`src/rtl/mem_arb_pkg.sv`:
```
// Shared types for the unified-memory port arbiter.
// FSM states, transaction owner and the word size/sign code.
package mem_arb_pkg;

  typedef enum logic [1:0] {
    IDLE,
    ISSUE,
    WAIT,
    RESP
  } arb_state_t;

  typedef enum logic {
    OWN_FETCH,
    OWN_DATA
  } owner_t;

  localparam logic [3:0] CTRL_WORD = 4'b0010;

endpackage

```
`src/rtl/mem_port_arbiter_if.sv`:
```
// Fetch, load/store and memory-macro signals of the arbiter.
// slave: arbiter side; master: pipeline + memory side.
interface mem_port_arbiter_if #(
  parameter int ADDR_W = 32,
  parameter int DATA_W = 32
) ();

  logic              iFetchReq;
  logic [ADDR_W-1:0] iFetchAddr;
  logic              oFetchGnt;
  logic              oFetchValid;
  logic [DATA_W-1:0] oInstr;
  logic              iDataReq;
  logic              iDataWe;
  logic [ADDR_W-1:0] iDataAddr;
  logic [DATA_W-1:0] iDataWdata;
  logic [3:0]        iDataCtrl;
  logic              oDataGnt;
  logic              oDataValid;
  logic [DATA_W-1:0] oDataRdata;
  logic              oMemEn;
  logic              oMemWe;
  logic [ADDR_W-1:0] oMemAddr;
  logic [DATA_W-1:0] oMemWdata;
  logic [3:0]        oMemCtrl;
  logic [DATA_W-1:0] iMemRdata;
  logic              oStall;

  modport slave (
    input  iFetchReq, iFetchAddr,
    input  iDataReq, iDataWe, iDataAddr,
    input  iDataWdata, iDataCtrl, iMemRdata,
    output oFetchGnt, oFetchValid, oInstr,
    output oDataGnt, oDataValid, oDataRdata,
    output oMemEn, oMemWe, oMemAddr,
    output oMemWdata, oMemCtrl, oStall
  );

  modport master (
    output iFetchReq, iFetchAddr,
    output iDataReq, iDataWe, iDataAddr,
    output iDataWdata, iDataCtrl, iMemRdata,
    input  oFetchGnt, oFetchValid, oInstr,
    input  oDataGnt, oDataValid, oDataRdata,
    input  oMemEn, oMemWe, oMemAddr,
    input  oMemWdata, oMemCtrl, oStall
  );

endinterface

```
`src/rtl/mem_latency_timer.sv`:
```
// Load/decrement counter that times the fixed memory latency.
// Ports: clk, rst (sync, high), load, dec, zero flag.
module mem_latency_timer #(
  parameter int MEM_LATENCY = 2
) (
  input  logic clk,
  input  logic rst,
  input  logic load,
  input  logic dec,
  output logic zero
);

  localparam int CW = $clog2(MEM_LATENCY + 1);

  logic [CW-1:0] cnt_q;
  logic [CW-1:0] cnt_d;

  always_comb begin
    cnt_d = cnt_q;
    if (load)
      cnt_d = CW'(MEM_LATENCY - 1);
    else if (dec && cnt_q != '0)
      cnt_d = cnt_q - CW'(1);
  end

  always_ff @(posedge clk) begin
    if (rst) cnt_q <= '0;
    else     cnt_q <= cnt_d;
  end

  assign zero = (cnt_q == '0);

endmodule

```
`src/rtl/mem_port_arbiter.sv`:
```
// Fetch vs load/store arbiter for one single-ported memory.
// Ports: iClk, iRst (sync, high), bus (slave modport).
module mem_port_arbiter
  import mem_arb_pkg::*;
#(
  parameter int ADDR_W       = 32,
  parameter int DATA_W       = 32,
  parameter int MEM_LATENCY  = 2,
  parameter int STARVE_LIMIT = 4
) (
  input logic               iClk,
  input logic               iRst,
  mem_port_arbiter_if.slave bus
);

  localparam int SW = $clog2(STARVE_LIMIT + 1);

  arb_state_t        state_q, state_d;
  owner_t            owner_q, owner_d;
  logic              we_q, we_d;
  logic [ADDR_W-1:0] addr_q, addr_d;
  logic [3:0]        ctrl_q, ctrl_d;
  logic              mem_en_q, mem_en_d;
  logic              mem_we_q, mem_we_d;
  logic [DATA_W-1:0] mem_wdata_q, mem_wdata_d;
  logic [DATA_W-1:0] instr_q, instr_d;
  logic [DATA_W-1:0] drdata_q, drdata_d;
  logic              fvalid_q, fvalid_d;
  logic              dvalid_q, dvalid_d;
  logic [SW-1:0]     streak_q, streak_d;

  logic fetch_gnt;
  logic data_gnt;
  logic fetch_wins;
  logic tmr_load;
  logic tmr_dec;
  logic tmr_zero;

  mem_latency_timer #(
    .MEM_LATENCY(MEM_LATENCY)
  ) u_tmr (
    .clk (iClk),
    .rst (iRst),
    .load(tmr_load),
    .dec (tmr_dec),
    .zero(tmr_zero)
  );

  // Data normally wins; a fetch starved for STARVE_LIMIT
  // consecutive data grants gets the next slot.
  assign fetch_wins = bus.iFetchReq &
    (~bus.iDataReq | (streak_q == SW'(STARVE_LIMIT)));

  always_comb begin
    state_d     = state_q;
    owner_d     = owner_q;
    we_d        = we_q;
    addr_d      = addr_q;
    ctrl_d      = ctrl_q;
    mem_en_d    = 1'b0;
    mem_we_d    = 1'b0;
    mem_wdata_d = '0;
    instr_d     = instr_q;
    drdata_d    = drdata_q;
    fvalid_d    = 1'b0;
    dvalid_d    = 1'b0;
    streak_d    = streak_q;
    fetch_gnt   = 1'b0;
    data_gnt    = 1'b0;
    tmr_load    = 1'b0;
    tmr_dec     = 1'b0;
    unique case (state_q)
      IDLE: begin
        if (bus.iFetchReq | bus.iDataReq) begin
          state_d  = ISSUE;
          mem_en_d = 1'b1;
          if (fetch_wins) begin
            fetch_gnt = 1'b1;
            owner_d   = OWN_FETCH;
            we_d      = 1'b0;
            addr_d    = bus.iFetchAddr & ~ADDR_W'(3);
            ctrl_d    = CTRL_WORD;
            streak_d  = '0;
          end else begin
            data_gnt    = 1'b1;
            owner_d     = OWN_DATA;
            we_d        = bus.iDataWe;
            addr_d      = bus.iDataAddr;
            ctrl_d      = bus.iDataCtrl;
            mem_we_d    = bus.iDataWe;
            mem_wdata_d = bus.iDataWdata;
            streak_d    = bus.iFetchReq ?
                          streak_q + SW'(1) : '0;
          end
        end
      end
      ISSUE: begin
        tmr_load = 1'b1;
        state_d  = WAIT;
      end
      WAIT: begin
        if (tmr_zero) begin
          state_d = RESP;
          if (owner_q == OWN_FETCH) begin
            instr_d  = bus.iMemRdata;
            fvalid_d = 1'b1;
          end else begin
            if (!we_q) drdata_d = bus.iMemRdata;
            dvalid_d = 1'b1;
          end
        end else begin
          tmr_dec = 1'b1;
        end
      end
      RESP: state_d = IDLE;
    endcase
  end

  always_ff @(posedge iClk) begin
    if (iRst) begin
      state_q     <= IDLE;
      owner_q     <= OWN_FETCH;
      we_q        <= 1'b0;
      addr_q      <= '0;
      ctrl_q      <= '0;
      mem_en_q    <= 1'b0;
      mem_we_q    <= 1'b0;
      mem_wdata_q <= '0;
      instr_q     <= '0;
      drdata_q    <= '0;
      fvalid_q    <= 1'b0;
      dvalid_q    <= 1'b0;
      streak_q    <= '0;
    end else begin
      state_q     <= state_d;
      owner_q     <= owner_d;
      we_q        <= we_d;
      addr_q      <= addr_d;
      ctrl_q      <= ctrl_d;
      mem_en_q    <= mem_en_d;
      mem_we_q    <= mem_we_d;
      mem_wdata_q <= mem_wdata_d;
      instr_q     <= instr_d;
      drdata_q    <= drdata_d;
      fvalid_q    <= fvalid_d;
      dvalid_q    <= dvalid_d;
      streak_q    <= streak_d;
    end
  end

  assign bus.oFetchGnt   = fetch_gnt;
  assign bus.oDataGnt    = data_gnt;
  assign bus.oFetchValid = fvalid_q;
  assign bus.oDataValid  = dvalid_q;
  assign bus.oInstr      = instr_q;
  assign bus.oDataRdata  = drdata_q;
  assign bus.oMemEn      = mem_en_q;
  assign bus.oMemWe      = mem_we_q;
  assign bus.oMemAddr    = addr_q;
  assign bus.oMemWdata   = mem_wdata_q;
  assign bus.oMemCtrl    = ctrl_q;
  assign bus.oStall      = bus.iFetchReq & ~fvalid_q;

endmodule

```
`src/flat_wrapper.sv`:
```
// flat-port wrapper written by rule: the top's interface ports become plain ports
module mem_port_arbiter_flat import mem_arb_pkg::*;
#(
  parameter int ADDR_W       = 32,
  parameter int DATA_W       = 32,
  parameter int MEM_LATENCY  = 2,
  parameter int STARVE_LIMIT = 4
)
  (iClk, iRst, bus_iFetchReq, bus_iFetchAddr, bus_iDataReq, bus_iDataWe, bus_iDataAddr, bus_iDataWdata, bus_iDataCtrl, bus_iMemRdata, bus_oFetchGnt, bus_oFetchValid, bus_oInstr, bus_oDataGnt, bus_oDataValid, bus_oDataRdata, bus_oMemEn, bus_oMemWe, bus_oMemAddr, bus_oMemWdata, bus_oMemCtrl, bus_oStall);
  mem_port_arbiter_if #(.ADDR_W(ADDR_W), .DATA_W(DATA_W)) bus_i ();
  input logic iClk;
  input logic iRst;
  input wire logic [$bits(bus_i.iFetchReq)-1:0] bus_iFetchReq;
  input wire logic [$bits(bus_i.iFetchAddr)-1:0] bus_iFetchAddr;
  input wire logic [$bits(bus_i.iDataReq)-1:0] bus_iDataReq;
  input wire logic [$bits(bus_i.iDataWe)-1:0] bus_iDataWe;
  input wire logic [$bits(bus_i.iDataAddr)-1:0] bus_iDataAddr;
  input wire logic [$bits(bus_i.iDataWdata)-1:0] bus_iDataWdata;
  input wire logic [$bits(bus_i.iDataCtrl)-1:0] bus_iDataCtrl;
  input wire logic [$bits(bus_i.iMemRdata)-1:0] bus_iMemRdata;
  output wire logic [$bits(bus_i.oFetchGnt)-1:0] bus_oFetchGnt;
  output wire logic [$bits(bus_i.oFetchValid)-1:0] bus_oFetchValid;
  output wire logic [$bits(bus_i.oInstr)-1:0] bus_oInstr;
  output wire logic [$bits(bus_i.oDataGnt)-1:0] bus_oDataGnt;
  output wire logic [$bits(bus_i.oDataValid)-1:0] bus_oDataValid;
  output wire logic [$bits(bus_i.oDataRdata)-1:0] bus_oDataRdata;
  output wire logic [$bits(bus_i.oMemEn)-1:0] bus_oMemEn;
  output wire logic [$bits(bus_i.oMemWe)-1:0] bus_oMemWe;
  output wire logic [$bits(bus_i.oMemAddr)-1:0] bus_oMemAddr;
  output wire logic [$bits(bus_i.oMemWdata)-1:0] bus_oMemWdata;
  output wire logic [$bits(bus_i.oMemCtrl)-1:0] bus_oMemCtrl;
  output wire logic [$bits(bus_i.oStall)-1:0] bus_oStall;
  assign bus_i.iFetchReq = bus_iFetchReq;
  assign bus_i.iFetchAddr = bus_iFetchAddr;
  assign bus_i.iDataReq = bus_iDataReq;
  assign bus_i.iDataWe = bus_iDataWe;
  assign bus_i.iDataAddr = bus_iDataAddr;
  assign bus_i.iDataWdata = bus_iDataWdata;
  assign bus_i.iDataCtrl = bus_iDataCtrl;
  assign bus_i.iMemRdata = bus_iMemRdata;
  assign bus_oFetchGnt = bus_i.oFetchGnt;
  assign bus_oFetchValid = bus_i.oFetchValid;
  assign bus_oInstr = bus_i.oInstr;
  assign bus_oDataGnt = bus_i.oDataGnt;
  assign bus_oDataValid = bus_i.oDataValid;
  assign bus_oDataRdata = bus_i.oDataRdata;
  assign bus_oMemEn = bus_i.oMemEn;
  assign bus_oMemWe = bus_i.oMemWe;
  assign bus_oMemAddr = bus_i.oMemAddr;
  assign bus_oMemWdata = bus_i.oMemWdata;
  assign bus_oMemCtrl = bus_i.oMemCtrl;
  assign bus_oStall = bus_i.oStall;
  mem_port_arbiter #(.ADDR_W(ADDR_W), .DATA_W(DATA_W), .MEM_LATENCY(MEM_LATENCY), .STARVE_LIMIT(STARVE_LIMIT)) u_core (.iClk(iClk), .iRst(iRst), .bus(bus_i));
endmodule
```
`config.mk`:
```
export PLATFORM = asap7
export DESIGN_NAME = mem_port_arbiter_flat
export DESIGN_NICKNAME = d
export VERILOG_FILES = /design/src/rtl/mem_arb_pkg.sv /design/src/rtl/mem_port_arbiter_if.sv /design/src/rtl/mem_latency_timer.sv /design/src/rtl/mem_port_arbiter.sv /design/src/flat_wrapper.sv
export SDC_FILE = /design/constraint.sdc
export NUM_CORES = 1
export LEC_CHECK = 0
export ABC_AREA = 1
export BUFFER_PORTS_ARGS = -buffer_cell BUFx4_ASAP7_75t_R
export CAP_MARGIN = 20
export CORE_AREA = 1 1 14.1 14.3
export CORNER = WC
export DETAILED_ROUTE_END_ITERATION = 10
export DIE_AREA = 0 0 15.1 15.3
export MAX_ROUTING_LAYER = M5
export PLACE_DENSITY = 0.94
export SETUP_SLACK_MARGIN = 5.0
export SLEW_MARGIN = 20
export SYNTH_ARGS = -nofsm -noshare
export SYNTH_HDL_FRONTEND = slang
export SYNTH_HIERARCHICAL = 1
export SYNTH_MINIMUM_KEEP_SIZE = 0
export SYNTH_SLANG_ARGS = --single-unit
```
`constraint.sdc`:
```
# times in ps, capacitances in fF
create_clock -name iClk -period 840 [get_ports iClk]
set_input_delay 42 -clock iClk [delete_from_list [all_inputs] [get_ports iClk]]
set_output_delay 42 -clock iClk [all_outputs]
set_load 5 [all_outputs]
```
==> summary.md, run 1 <==
| Metric | Value |
|---|---|
| CTS tree | built |
| Worst Reg2Reg Path Length in Cells | 7 |
| Total CTS buffers | 17 |
| Crit path to | bus_oDataGnt |
| Clock power share | 0.309 |
| Final setup violating endpoints | 0 |
| Top Ports | about 280 |
| Final slew viol count | 0 |
| Detailed router's first-iteration violation count | ~190 |
| Max-cap check violation count | 0 |
| Most frequent cells in the layout | BUFx4, BUFx2, INVx1 |
| Resized cells post-CTS | 0 |
| Setup TNS | 0 ps |
| Length of routed M3 wiring | 1500 um |
| Share of layout cells above drive strength 1 | 0.489 |
| Commonest non-fill, non-tap cell in the layout | BUFx4 |
| WL M4 | approximately 300 um |
| Worst Skew | 8.18 ps |
| Max Buffers Root-to-Sink | 2 |
| Peak supply drop | 1.75 mV |
| Wire per inst | 2.16 um |
| Worst-Skew Late Latency | 122 ps |
| Total grt overflow | 0 |
| TritonRoute pass-1 iters | 4 |
| Overall power | 0.533 mW |
| R2r setup slk | 273 ps |
| Vias | 8,350 |
| Die width | 15.1 um |
| Final period util | 0.785 |
| Relative slew slack | 0.253 |
| Die Span Y | around 15 um |
| Worst Max-Slew Pin Slew | 239 ps |
| Gate Count Post-Synth | 681 |
| Core area | 169 sq um |
| IO buf count | around 270 |
| Critical R2R Capture | u_core/bus.oMemAddr[30] |
| Antenna cell count | 0 |
| Seq/Total Area, Yosys | 0.470 |
| Post-DRT Antenna Nets | 0 |
| Pin count of the biggest net entering global routing | 53 |
| Die area | 231 sq um |
| Routability Congestion | slightly below 0.6 |
| Max Freq | about 1500 MHz |
| CP Capture Type | output port |
| Post-synth net total | 818 |
| M2 wire length | 834 um |
| Nets | 1,341 |
| Critical path arrival | 618 ps |
| Hold crit path type | input port to flip-flop |
| Crit. Startpoint | u_core/state_q[0] |
| Initial Util | 0.531 |
| Status | finished clean |
| Reg-to-reg critical path startpoint | u_core/streak_q[0] |
| First-pass GRT wire length | 3930 um |
| Critical path type | flip-flop to output port |
| Final HPWL DP | roughly 1500 um |
| Vias in the first global route | 7,921 |
| Ys Warns | 34 |
| Worst-path fanout max | 30 |
| Residual DRC count | 0 |
| H-tree Lvls | 4 |
| Pint | 0.367 mW |
| PD cells | 3740 nW/um^2 |
| CTS sink cnt | 145 |
| Row count | 48 |
| Post-synthesis cell type count | 25 |
| Unrepaired setup endpoints after global routing | no |
| Logic pwr share | 0.310 |
| Reg power frac | 0.381 |
| GRT Total Usage | 0.176 |
| Clk slew on worst S/H paths | ~22 ps |
| Sw Pwr | about 0.16 mW |
| Crit path time final | 660 ps |
| Final wirelength | 2830 um |
| Setup crit start kind | flip-flop |
| Area Growth Syn to Fin | 58.5% |
| Sw Share | 0.308 |
| Detail-routed via count per cell | 6.36 |
| Post-Syn Area per Cell | about 0.13 sq um |
| Leak Pwr | 2070 nW |
| Clock Tree Root | BUFx4 |
| Synthesized area | 89.9 sq um |
| Worst Path Required | 798 ps |
| Fin. Hold Viols | 0 |
| Post-synthesis register bit count | 145 |
[through the flow]
| stage | instance area, sq um | hold slack, ps | setup WS (ps) | utilization | std cells |
|---|---|---|---|---|---|
| global placement | 117 | 76.4 | 305 | 0.691 | 1013 |
| global route | 143 | 3.15 | 157 | 0.842 | 1312 |
| detailed placement | 117 | 76.9 | 304 | 0.691 | 1013 |
| CTS | 138 | -34.5 | 188 | 0.814 | 1254 |
| floorplan | 89.9 | 46.9 | 491 | - | 681 |
| finish | 143 | 10.4 | 180 | 0.842 | 1312 |
[how the worst min path moves through the flow]
stage	startpoint	end	slack, ps	cells after the start
2_1_floorplan	bus_iDataWdata[10]	u_core/bus.oMemWdata[10]	47	1
6_report	iRst	u_core/bus.oFetchValid	10	2
3_5_place_dp	u_core/bus.oMemAddr[1]	u_core/bus.oMemAddr[1]	77	1
5_1_grt	iRst	u_core/bus.oFetchValid	3	2
4_1_cts	bus_iMemRdata[6]	u_core/bus.oDataRdata[6]	-34	3
3_3_place_gp	u_core/bus.oMemCtrl[3]	u_core/bus.oMemCtrl[3]	76	1
[synth_stat cells (all sizes together)]
master	count	area [sq um]
NOR2	31	2.89
OAI21	105	12.2
DFFHQN	145	42.3
OR3	17	1.49
AND3	34	3.09
AO21	15	1.31
AOI21	93	10.8
OAI22	6	0.875
NAND3	2	0.321
INV	155	6.81
AND2	4	0.467
XOR2	1	0.160
OA21	1	0.102
BUF	43	4.20
NAND2	29	2.83
[power groups by stage]
stage	Clock, mW	Sequential, mW	Combinational, mW
global placement	0	0.207	0.138
CTS	0.164	0.202	0.156
finish	0.165	0.203	0.165
detailed placement	0	0.207	0.139
global route	0.170	0.204	0.171
floorplan	0	0.206	0.0933
[cell families after synthesis]
kind of cell	after synthesis	share of synthesized area
AOI/OAI and AO/OA	220	0.282
buffers and inverters	198	0.122
DFF	145	0.470
and+or+nand+nor	117	0.123
xor gates and xnor gates	1	0.00178
[layer usage]
layer	global-route usage	share of wire	vias to the layer above
M3	0.301	0.53	662
M6	-	0	0
M1	-	-	3180
M4	0.0527	0.11	193
M2	0.242	0.29	4315
M7	-	0	-
M5	0.0620	0.068	0
[flip-flops by register name, indices dropped and copies added, names as in the netlist]
register and flops:
u_core/bus.oMemWdata 32, u_core/bus.oMemWe 1, u_core/bus.oDataRdata 32, u_core/streak_q 3, u_core/bus.oMemCtrl 4, u_core/we_q 1
u_core/owner_q 1, u_core/u_tmr/cnt_q 2, u_core/bus.oFetchValid 1, u_core/bus.oInstr 32, u_core/bus.oMemAddr 32, u_core/state_q 2
u_core/bus.oDataValid 1, u_core/bus.oMemEn 1
[worst max-delay path, cell delays in order (launching register included)]
cell and delay, ps:
DFFHQNx1 103, NAND2x1 50, NOR2x2 75, INVx2 138
NOR2x2 56, BUFx4 62
[area by class of cell]
class / count / area, sq um
Clock inverter: 5 / 0.408
Multi-Input combinational cell: 338 / 36.6
Tap cell: 96 / 2.80
Clock buffer: 26 / 5.15
Sequential cell: 145 / 42.3
Fill cell: 552 / 26.8
Timing Repair Buffer: 547 / 48.4
Inverter: 155 / 6.84
[timing repair]
| item | CTS | global route |
|---|---|---|
| hold endpoints to repair | 135 | 53 |
| endpoints found under the setup margin | 0 | 0 |
| hold buffers | 210 | 53 |
| setup buffers | 0 | 0 |
(Power assumes the default switching activity.)
==> inputs of run 2 (changes only) <==
- CORE_AREA: 1 1 14.1 14.3 -> 1 1 14.6 14.8
- DIE_AREA: 0 0 15.1 15.3 -> 0 0 15.6 15.8
- PLACE_DENSITY: 0.94 -> 0.89
- clock period: 840 -> 620 ps (I/O delays scaled with it)
==> run 2 against run 1 <==
  * Via count up 0.55%
  * Clock skew up 0.80 ps
  * Worst hold slack worse by 3.0 ps
  * Final cell count up 4.1%
  * Setup slack worse by 87 ps
  * Sequential cell count unchanged
  * Utilization down 4.1 points
  * Wire length down 3.1%
  * Register-to-register slack worse by 160 ps
  * Sequential power up 35%
  * Non-clock buffer count up 49
  * Highest routed layer unchanged
  * Clock power up 43%
==> summary.md, run 2 (synthesized netlist as in run 1, its figures left out) <==
| Metric | Value |
|---|---|
| TritonRoute pass-1 iters | 4 |
| Min-Delay Endpoint | u_core/bus.oMemAddr[14] |
| Worst Reg2Reg Path Length in Cells | 7 |
| Crit path time final | between 500 and 600 ps |
| Status | finished clean |
| Worst Skew | 8.98 ps |
| Clk slew on worst S/H paths | about 25 ps |
| Hold crit path type | input port to flip-flop |
| Top Ports | about 280 |
| Clock Tree Root | BUFx4 |
| Critical path arrival | 496 ps |
| Max Buffers Root-to-Sink | 2 |
| Setup ws final | 93.3 ps |
| Critical path's most frequent cell | NOR2x2 |
| Setup TNS | 0 ps |
| Resized cells post-CTS | 0 |
| Critical path type | flip-flop to output port |
| Antenna cell count | 0 |
| Nets | between 1,000 and 1,500 |
| Routability Congestion | between 0.5 and 0.6 |
| Area used by multi-input combinational logic | 36.6 sq um |
| Setup crit start kind | flip-flop |
| Total grt overflow | 0 |
| CTS sink cnt | 145 |
| Cell family with most CP delay | simple AND/OR/NAND/NOR gates |
| HP Start | bus_iDataAddr[14] |
| CP Cell Sequence | NAND2x1, NOR2x2, INVx2, NOR2x2, BUFx4 |
| Sequential cell area in the final layout | 42.3 sq um |
| Relative slew slack | 0.349 |
| Worst-Skew Late Latency | 123 ps |
| Wire per inst | about 2.0 um |
| Share of layout cells above drive strength 1 | 0.509 |
| Max incr delay on CP | 103 ps |
| Final period util | 0.850 |
| Fillers | 664 |
| Die area | 246 sq um |
| Residual DRC count | 0 |
| GRT Total Usage | 0.158 |
| Worst-path fanout max | 23 |
| Detail-routed via count per cell | approximately 6 |
| CTS tree | built |
| Detailed router's first-iteration violation count | 128 |
| Unrepaired setup endpoints after global routing | no |
| Final wirelength | 2740 um |
| Die width | 15.6 um |
| Cell Area, Placed | 118 sq um |
| Max-cap check violation count | 0 |
| Cts hold-fix bufs | approximately 210 |
| R2r setup slk | 109 ps |
| Die Span Y | between 15 and 20 um |
| Area Growth Syn to Fin | 62.8% |
| Final HPWL DP | 1520 um |
| Vias | roughly 8,400 |
| Peak supply drop | between 2 and 2.5 mV |
| PD cells | roughly 5000 nW/um^2 |
| Post-CTS setup buffers | 0 |
| Critical R2R Capture | u_core/bus.oMemAddr[13] |
| Design Area, Final | ~150 sq um |
| Crit path buffers/inverters | 2 |
| Initial Util | 0.491 |
| Leak Pwr | 2160 nW |
| Most frequent cells in the layout | BUFx2, BUFx4, INVx1 |
| Row count | 50 |
| Worst Path Required | roughly 600 ps |
| H-tree Lvls | 4 |
| Reg-to-reg critical path startpoint | u_core/streak_q[0] |
| Post-DRT Antenna Nets | 0 |
| Final setup violating endpoints | 0 |
| Core area | 183 sq um |
| Commonest non-fill, non-tap cell in the layout | BUFx2 |
| Crit-path slowest cell | DFFHQNx1 |
| Dpl ws | roughly 150 ps |
| Worst Max-Slew Pin Slew | 208 ps |
| CP Capture Type | output port |
| Vias in the first global route | approximately 7,700 |
| Total CTS buffers | 17 |
| Final slew viol count | 0 |
| First-pass GRT wire length | 3800 um |
| Worst hold path depth | 5 |
| IO buf count | 273 |
| Max Freq | about 1900 MHz |
| Hold_ws | 7.39 ps |
| Fin. Hold Viols | 0 |
| Pin count of the biggest net entering global routing | 53 |
run 2: cell types whose count changed in the layout (fill, tap and decap cells not counted), sizes merged:
cell and delta:
INV +2, BUF +48
run 2: metrics by stage:
step	std cells	utilization	total power, mW
CTS	1266	0.760	0.721
global route	1366	0.800	0.753
floorplan	681	-	0.405
global placement	1022	0.643	0.467
finish	1366	0.800	0.736
detailed placement	1022	0.643	0.469
run 2: worst max path at each step:
stage / startpoint / to / slack [ps] / depth (start not counted)
after global routing: u_core/state_q[0] / bus_oDataGnt / 72 / 5
after CTS: u_core/state_q[0] / bus_oDataGnt / 96 / 5
after global placement: u_core/state_q[0] / u_core/bus.oMemCtrl[3] / 151 / 5
final: u_core/state_q[0] / bus_oDataGnt / 93 / 5
after floorplan: u_core/u_tmr/cnt_q[1] / u_core/bus.oInstr[12] / 274 / 7
after detailed placement: u_core/state_q[0] / u_core/bus.oMemAddr[0] / 151 / 5
run 2: metal layers:
layer / part of all wire / global-route usage / wire length [um] / vias to the layer above
M1: - / - / - / 3279
M5: 0.067 / 0.0521 / 184 / 0
M2: 0.31 / 0.227 / 843 / 4344
M6: 0 / - / 0 / 0
M7: 0 / - / 0 / -
M3: 0.54 / 0.264 / 1480 / 588
M4: 0.085 / 0.0475 / 233 / 185
run 2: cell type report:
type,count,share of cell area
repair buffers,596,0.354
flip-flops and latches,145,0.289
multi-input cells,338,0.250
inverters,155,0.0467
clock buffers,25,0.0362
well taps,100,0.0199
clock inverters,7,0.00458
run 2: power breakdown:
part / total (mW) / switching [mW] / internal [mW]
Clock: 0.236 / 0.0902 / 0.146
Combinational: 0.226 / 0.121 / 0.104
Sequential: 0.274 / 0.0153 / 0.258
Total: 0.736 / 0.226 / 0.508
run 2: worst register-to-register path, delay by kind of cell (launching register included):
family | cells | stage delay, ps
and+or+nand+nor | 3 | 182
buffers and inverters | 2 | 140
DFF | 1 | 107
AOI/OAI and AO/OA | 2 | 60
==> inputs of run 3 (changes only) <==
- clock period: 620 -> 523 ps (I/O delays scaled with it)
==> run 3 against run 2 <==
  * Total power grew 15%
  * Die area unchanged
  * Sequential share of layout area down 0.41 points
  * Sequential cell count is the same
==> summary.md, run 3 (synthesized netlist as in run 1, its figures left out) <==
| Metric | Value |
|---|---|
| Status | finished clean |
| Unrepaired setup endpoints after global routing | no |
| Length of routed M3 wiring | 1420 um |
| WL M4 | ~240 um |
| Post-DRT Antenna Nets | 0 |
| Top Ports | 276 |
| Clk slew on worst S/H paths | roughly 26 ps |
| Vias | 8,443 |
| Critical path arrival | 469 ps |
| CP Capture Type | output port |
| Initial Util | 0.491 |
| Total CTS buffers | 17 |
| CTS tree | built |
| Crit path time final | 495 ps |
| Worst Skew | 8.60 ps |
| IO buf count | between 200 and 300 |
| Layout Cells excl Fill | ~1,400 |
| Setup TNS | 0 ps |
| Fin. Hold Viols | 0 |
| Final slew viol count | 0 |
| Routability Congestion | 0.581 |
| Die Span Y | 15.8 um |
| Worst Path Required | 497 ps |
| Detail-routed via count per cell | 6.02 |
| Crit path buffers/inverters | 2 |
| Wire per inst | 1.96 um |
| Relative slew slack | 0.325 |
| Critical path's most frequent cell | NOR2x2 |
| Hold crit path type | input port to flip-flop |
| Final HPWL DP | approximately 1500 um |
| Die width | 15.6 um |
| Max Freq | about 2000 MHz |
| Pin count of the biggest net entering global routing | 44 |
| Total grt overflow | 0 |
| Cells after DPL | ~1,000 |
| Share of layout cells above drive strength 1 | 0.523 |
| Final period util | 0.946 |
| Max Buffers Root-to-Sink | 2 |
| Clock Tree Root | BUFx4 |
| Commonest non-fill, non-tap cell in the layout | BUFx2 |
| Util after Layout | 0.812 |
| Core area | 183 sq um |
| Worst Max-Slew Pin Slew | 216 ps |
| Most frequent cells in the layout | BUFx2, BUFx4, INVx1 |
| GRT Total Usage | 0.158 |
| Crit-path slowest cell | DFFHQNx1 |
| Critical path type | flip-flop to output port |
| Worst hold path depth | 5 |
| Antenna cell count | 0 |
| Fillers | 670 |
| Final setup violating endpoints | 0 |
| Nets | 1,426 |
| Die area | approximately 250 sq um |
| TritonRoute pass-1 iters | 4 |
| Peak supply drop | 2.75 mV |
| Max-cap check violation count | 0 |
| Row count | 50 |
| H-tree Lvls | 4 |
| Worst-Skew Late Latency | about 120 ps |
| M2 wire length | 884 um |
| Detailed router's first-iteration violation count | 155 |
| Leak Pwr | 2190 nW |
| Cell count along the critical path | 5 |
| Final wirelength | roughly 2700 um |
| CTS sink cnt | 145 |
| Vias in the first global route | 7,910 |
| Worst-path fanout max | 13 |
| Worst Reg2Reg Path Length in Cells | 9 |
| First-pass GRT wire length | 3850 um |
| Cell family with most CP delay | simple AND/OR/NAND/NOR gates |
| Max incr delay on CP | 103 ps |
| CP Cell Sequence | NAND2x1, NOR2x2, INVx2, NOR2x2, BUFx4 |
| Residual DRC count | 0 |
| Area Growth Syn to Fin | 65.2% |
| PD cells | 5700 nW/um^2 |
| Setup crit start kind | flip-flop |
## run 3: cell types whose count changed in the layout (fill, tap and decap cells not counted), sizes merged
cell  delta
BUF     +34
INV      +2
## run 3: final timing paths
path,from,endpoint,slack (ps)
setup / recovery,u_core/state_q[0],bus_oDataGnt,28
hold / removal,bus_iMemRdata[26],u_core/bus.oDataRdata[26],5
setup reg to reg,u_core/streak_q[1],u_core/bus.oMemAddr[7],43
hold reg to reg,u_core/bus.oDataRdata[5],u_core/bus.oDataRdata[5],78
## run 3: per-stage QoR
stage	setup slack, ps	hold WS (ps)	instance area [sq um]	total power [mW]
2_1_floorplan	177	31.1	89.9	0.480
3_3_place_gp	99.0	69.6	118	0.555
3_5_place_dp	94.3	69.9	118	0.557
4_1_cts	9.16	-52.0	139	0.825
5_1_grt	6.69	-0.346	149	0.868
6_report	28.0	5.33	149	0.847
## run 3: final cells by class
| class | count | area [sq um] | area share |
|---|---|---|---|
| clock buffer | 23 | 4.34 | 0.0293 |
| clock inverter | 9 | 0.860 | 0.00579 |
| tap | 100 | 2.92 | 0.0196 |
| multi-input combinational | 338 | 36.6 | 0.247 |
| sequential | 145 | 42.3 | 0.285 |
| inverter | 155 | 6.84 | 0.0460 |
| timing repair buffer | 632 | 54.7 | 0.368 |
## run 3: per-layer routing
| metal | GRT usage | part of all wire | up-vias |
|---|---|---|---|
| M1 | - | - | 3351 |
| M5 | 0.0609 | 0.077 | 0 |
| M3 | 0.256 | 0.52 | 581 |
| M4 | 0.0439 | 0.086 | 187 |
| M6 | - | 0 | 0 |
| M7 | - | 0 | - |
| M2 | 0.234 | 0.32 | 4324 |
## run 3: power by group
part	total [mW]	internal (mW)	leakage, nW	switching (mW)
registers	0.325	0.306	384	0.0182
logic	0.274	0.127	1700	0.145
clock network	0.249	0.141	103	0.108
## run 3: what timing repair did
action / CTS / global route
hold buffers: 214 / 125
resized for setup: 3 / 0
endpoints found under the setup margin: 1 / 2
setup buffers: 0 / 4
pin swaps: 0 / 2
endpoints found under the hold margin: 138 / 96
## run 3: worst reg2reg max path: cells and delay by family (launching register included)
| kind | cells | stage delay (ps) |
|---|---|---|
| compound gates | 2 | 54 |
| buf+inv | 4 | 194 |
| flops | 1 | 106 |
| simple gates | 3 | 106 |
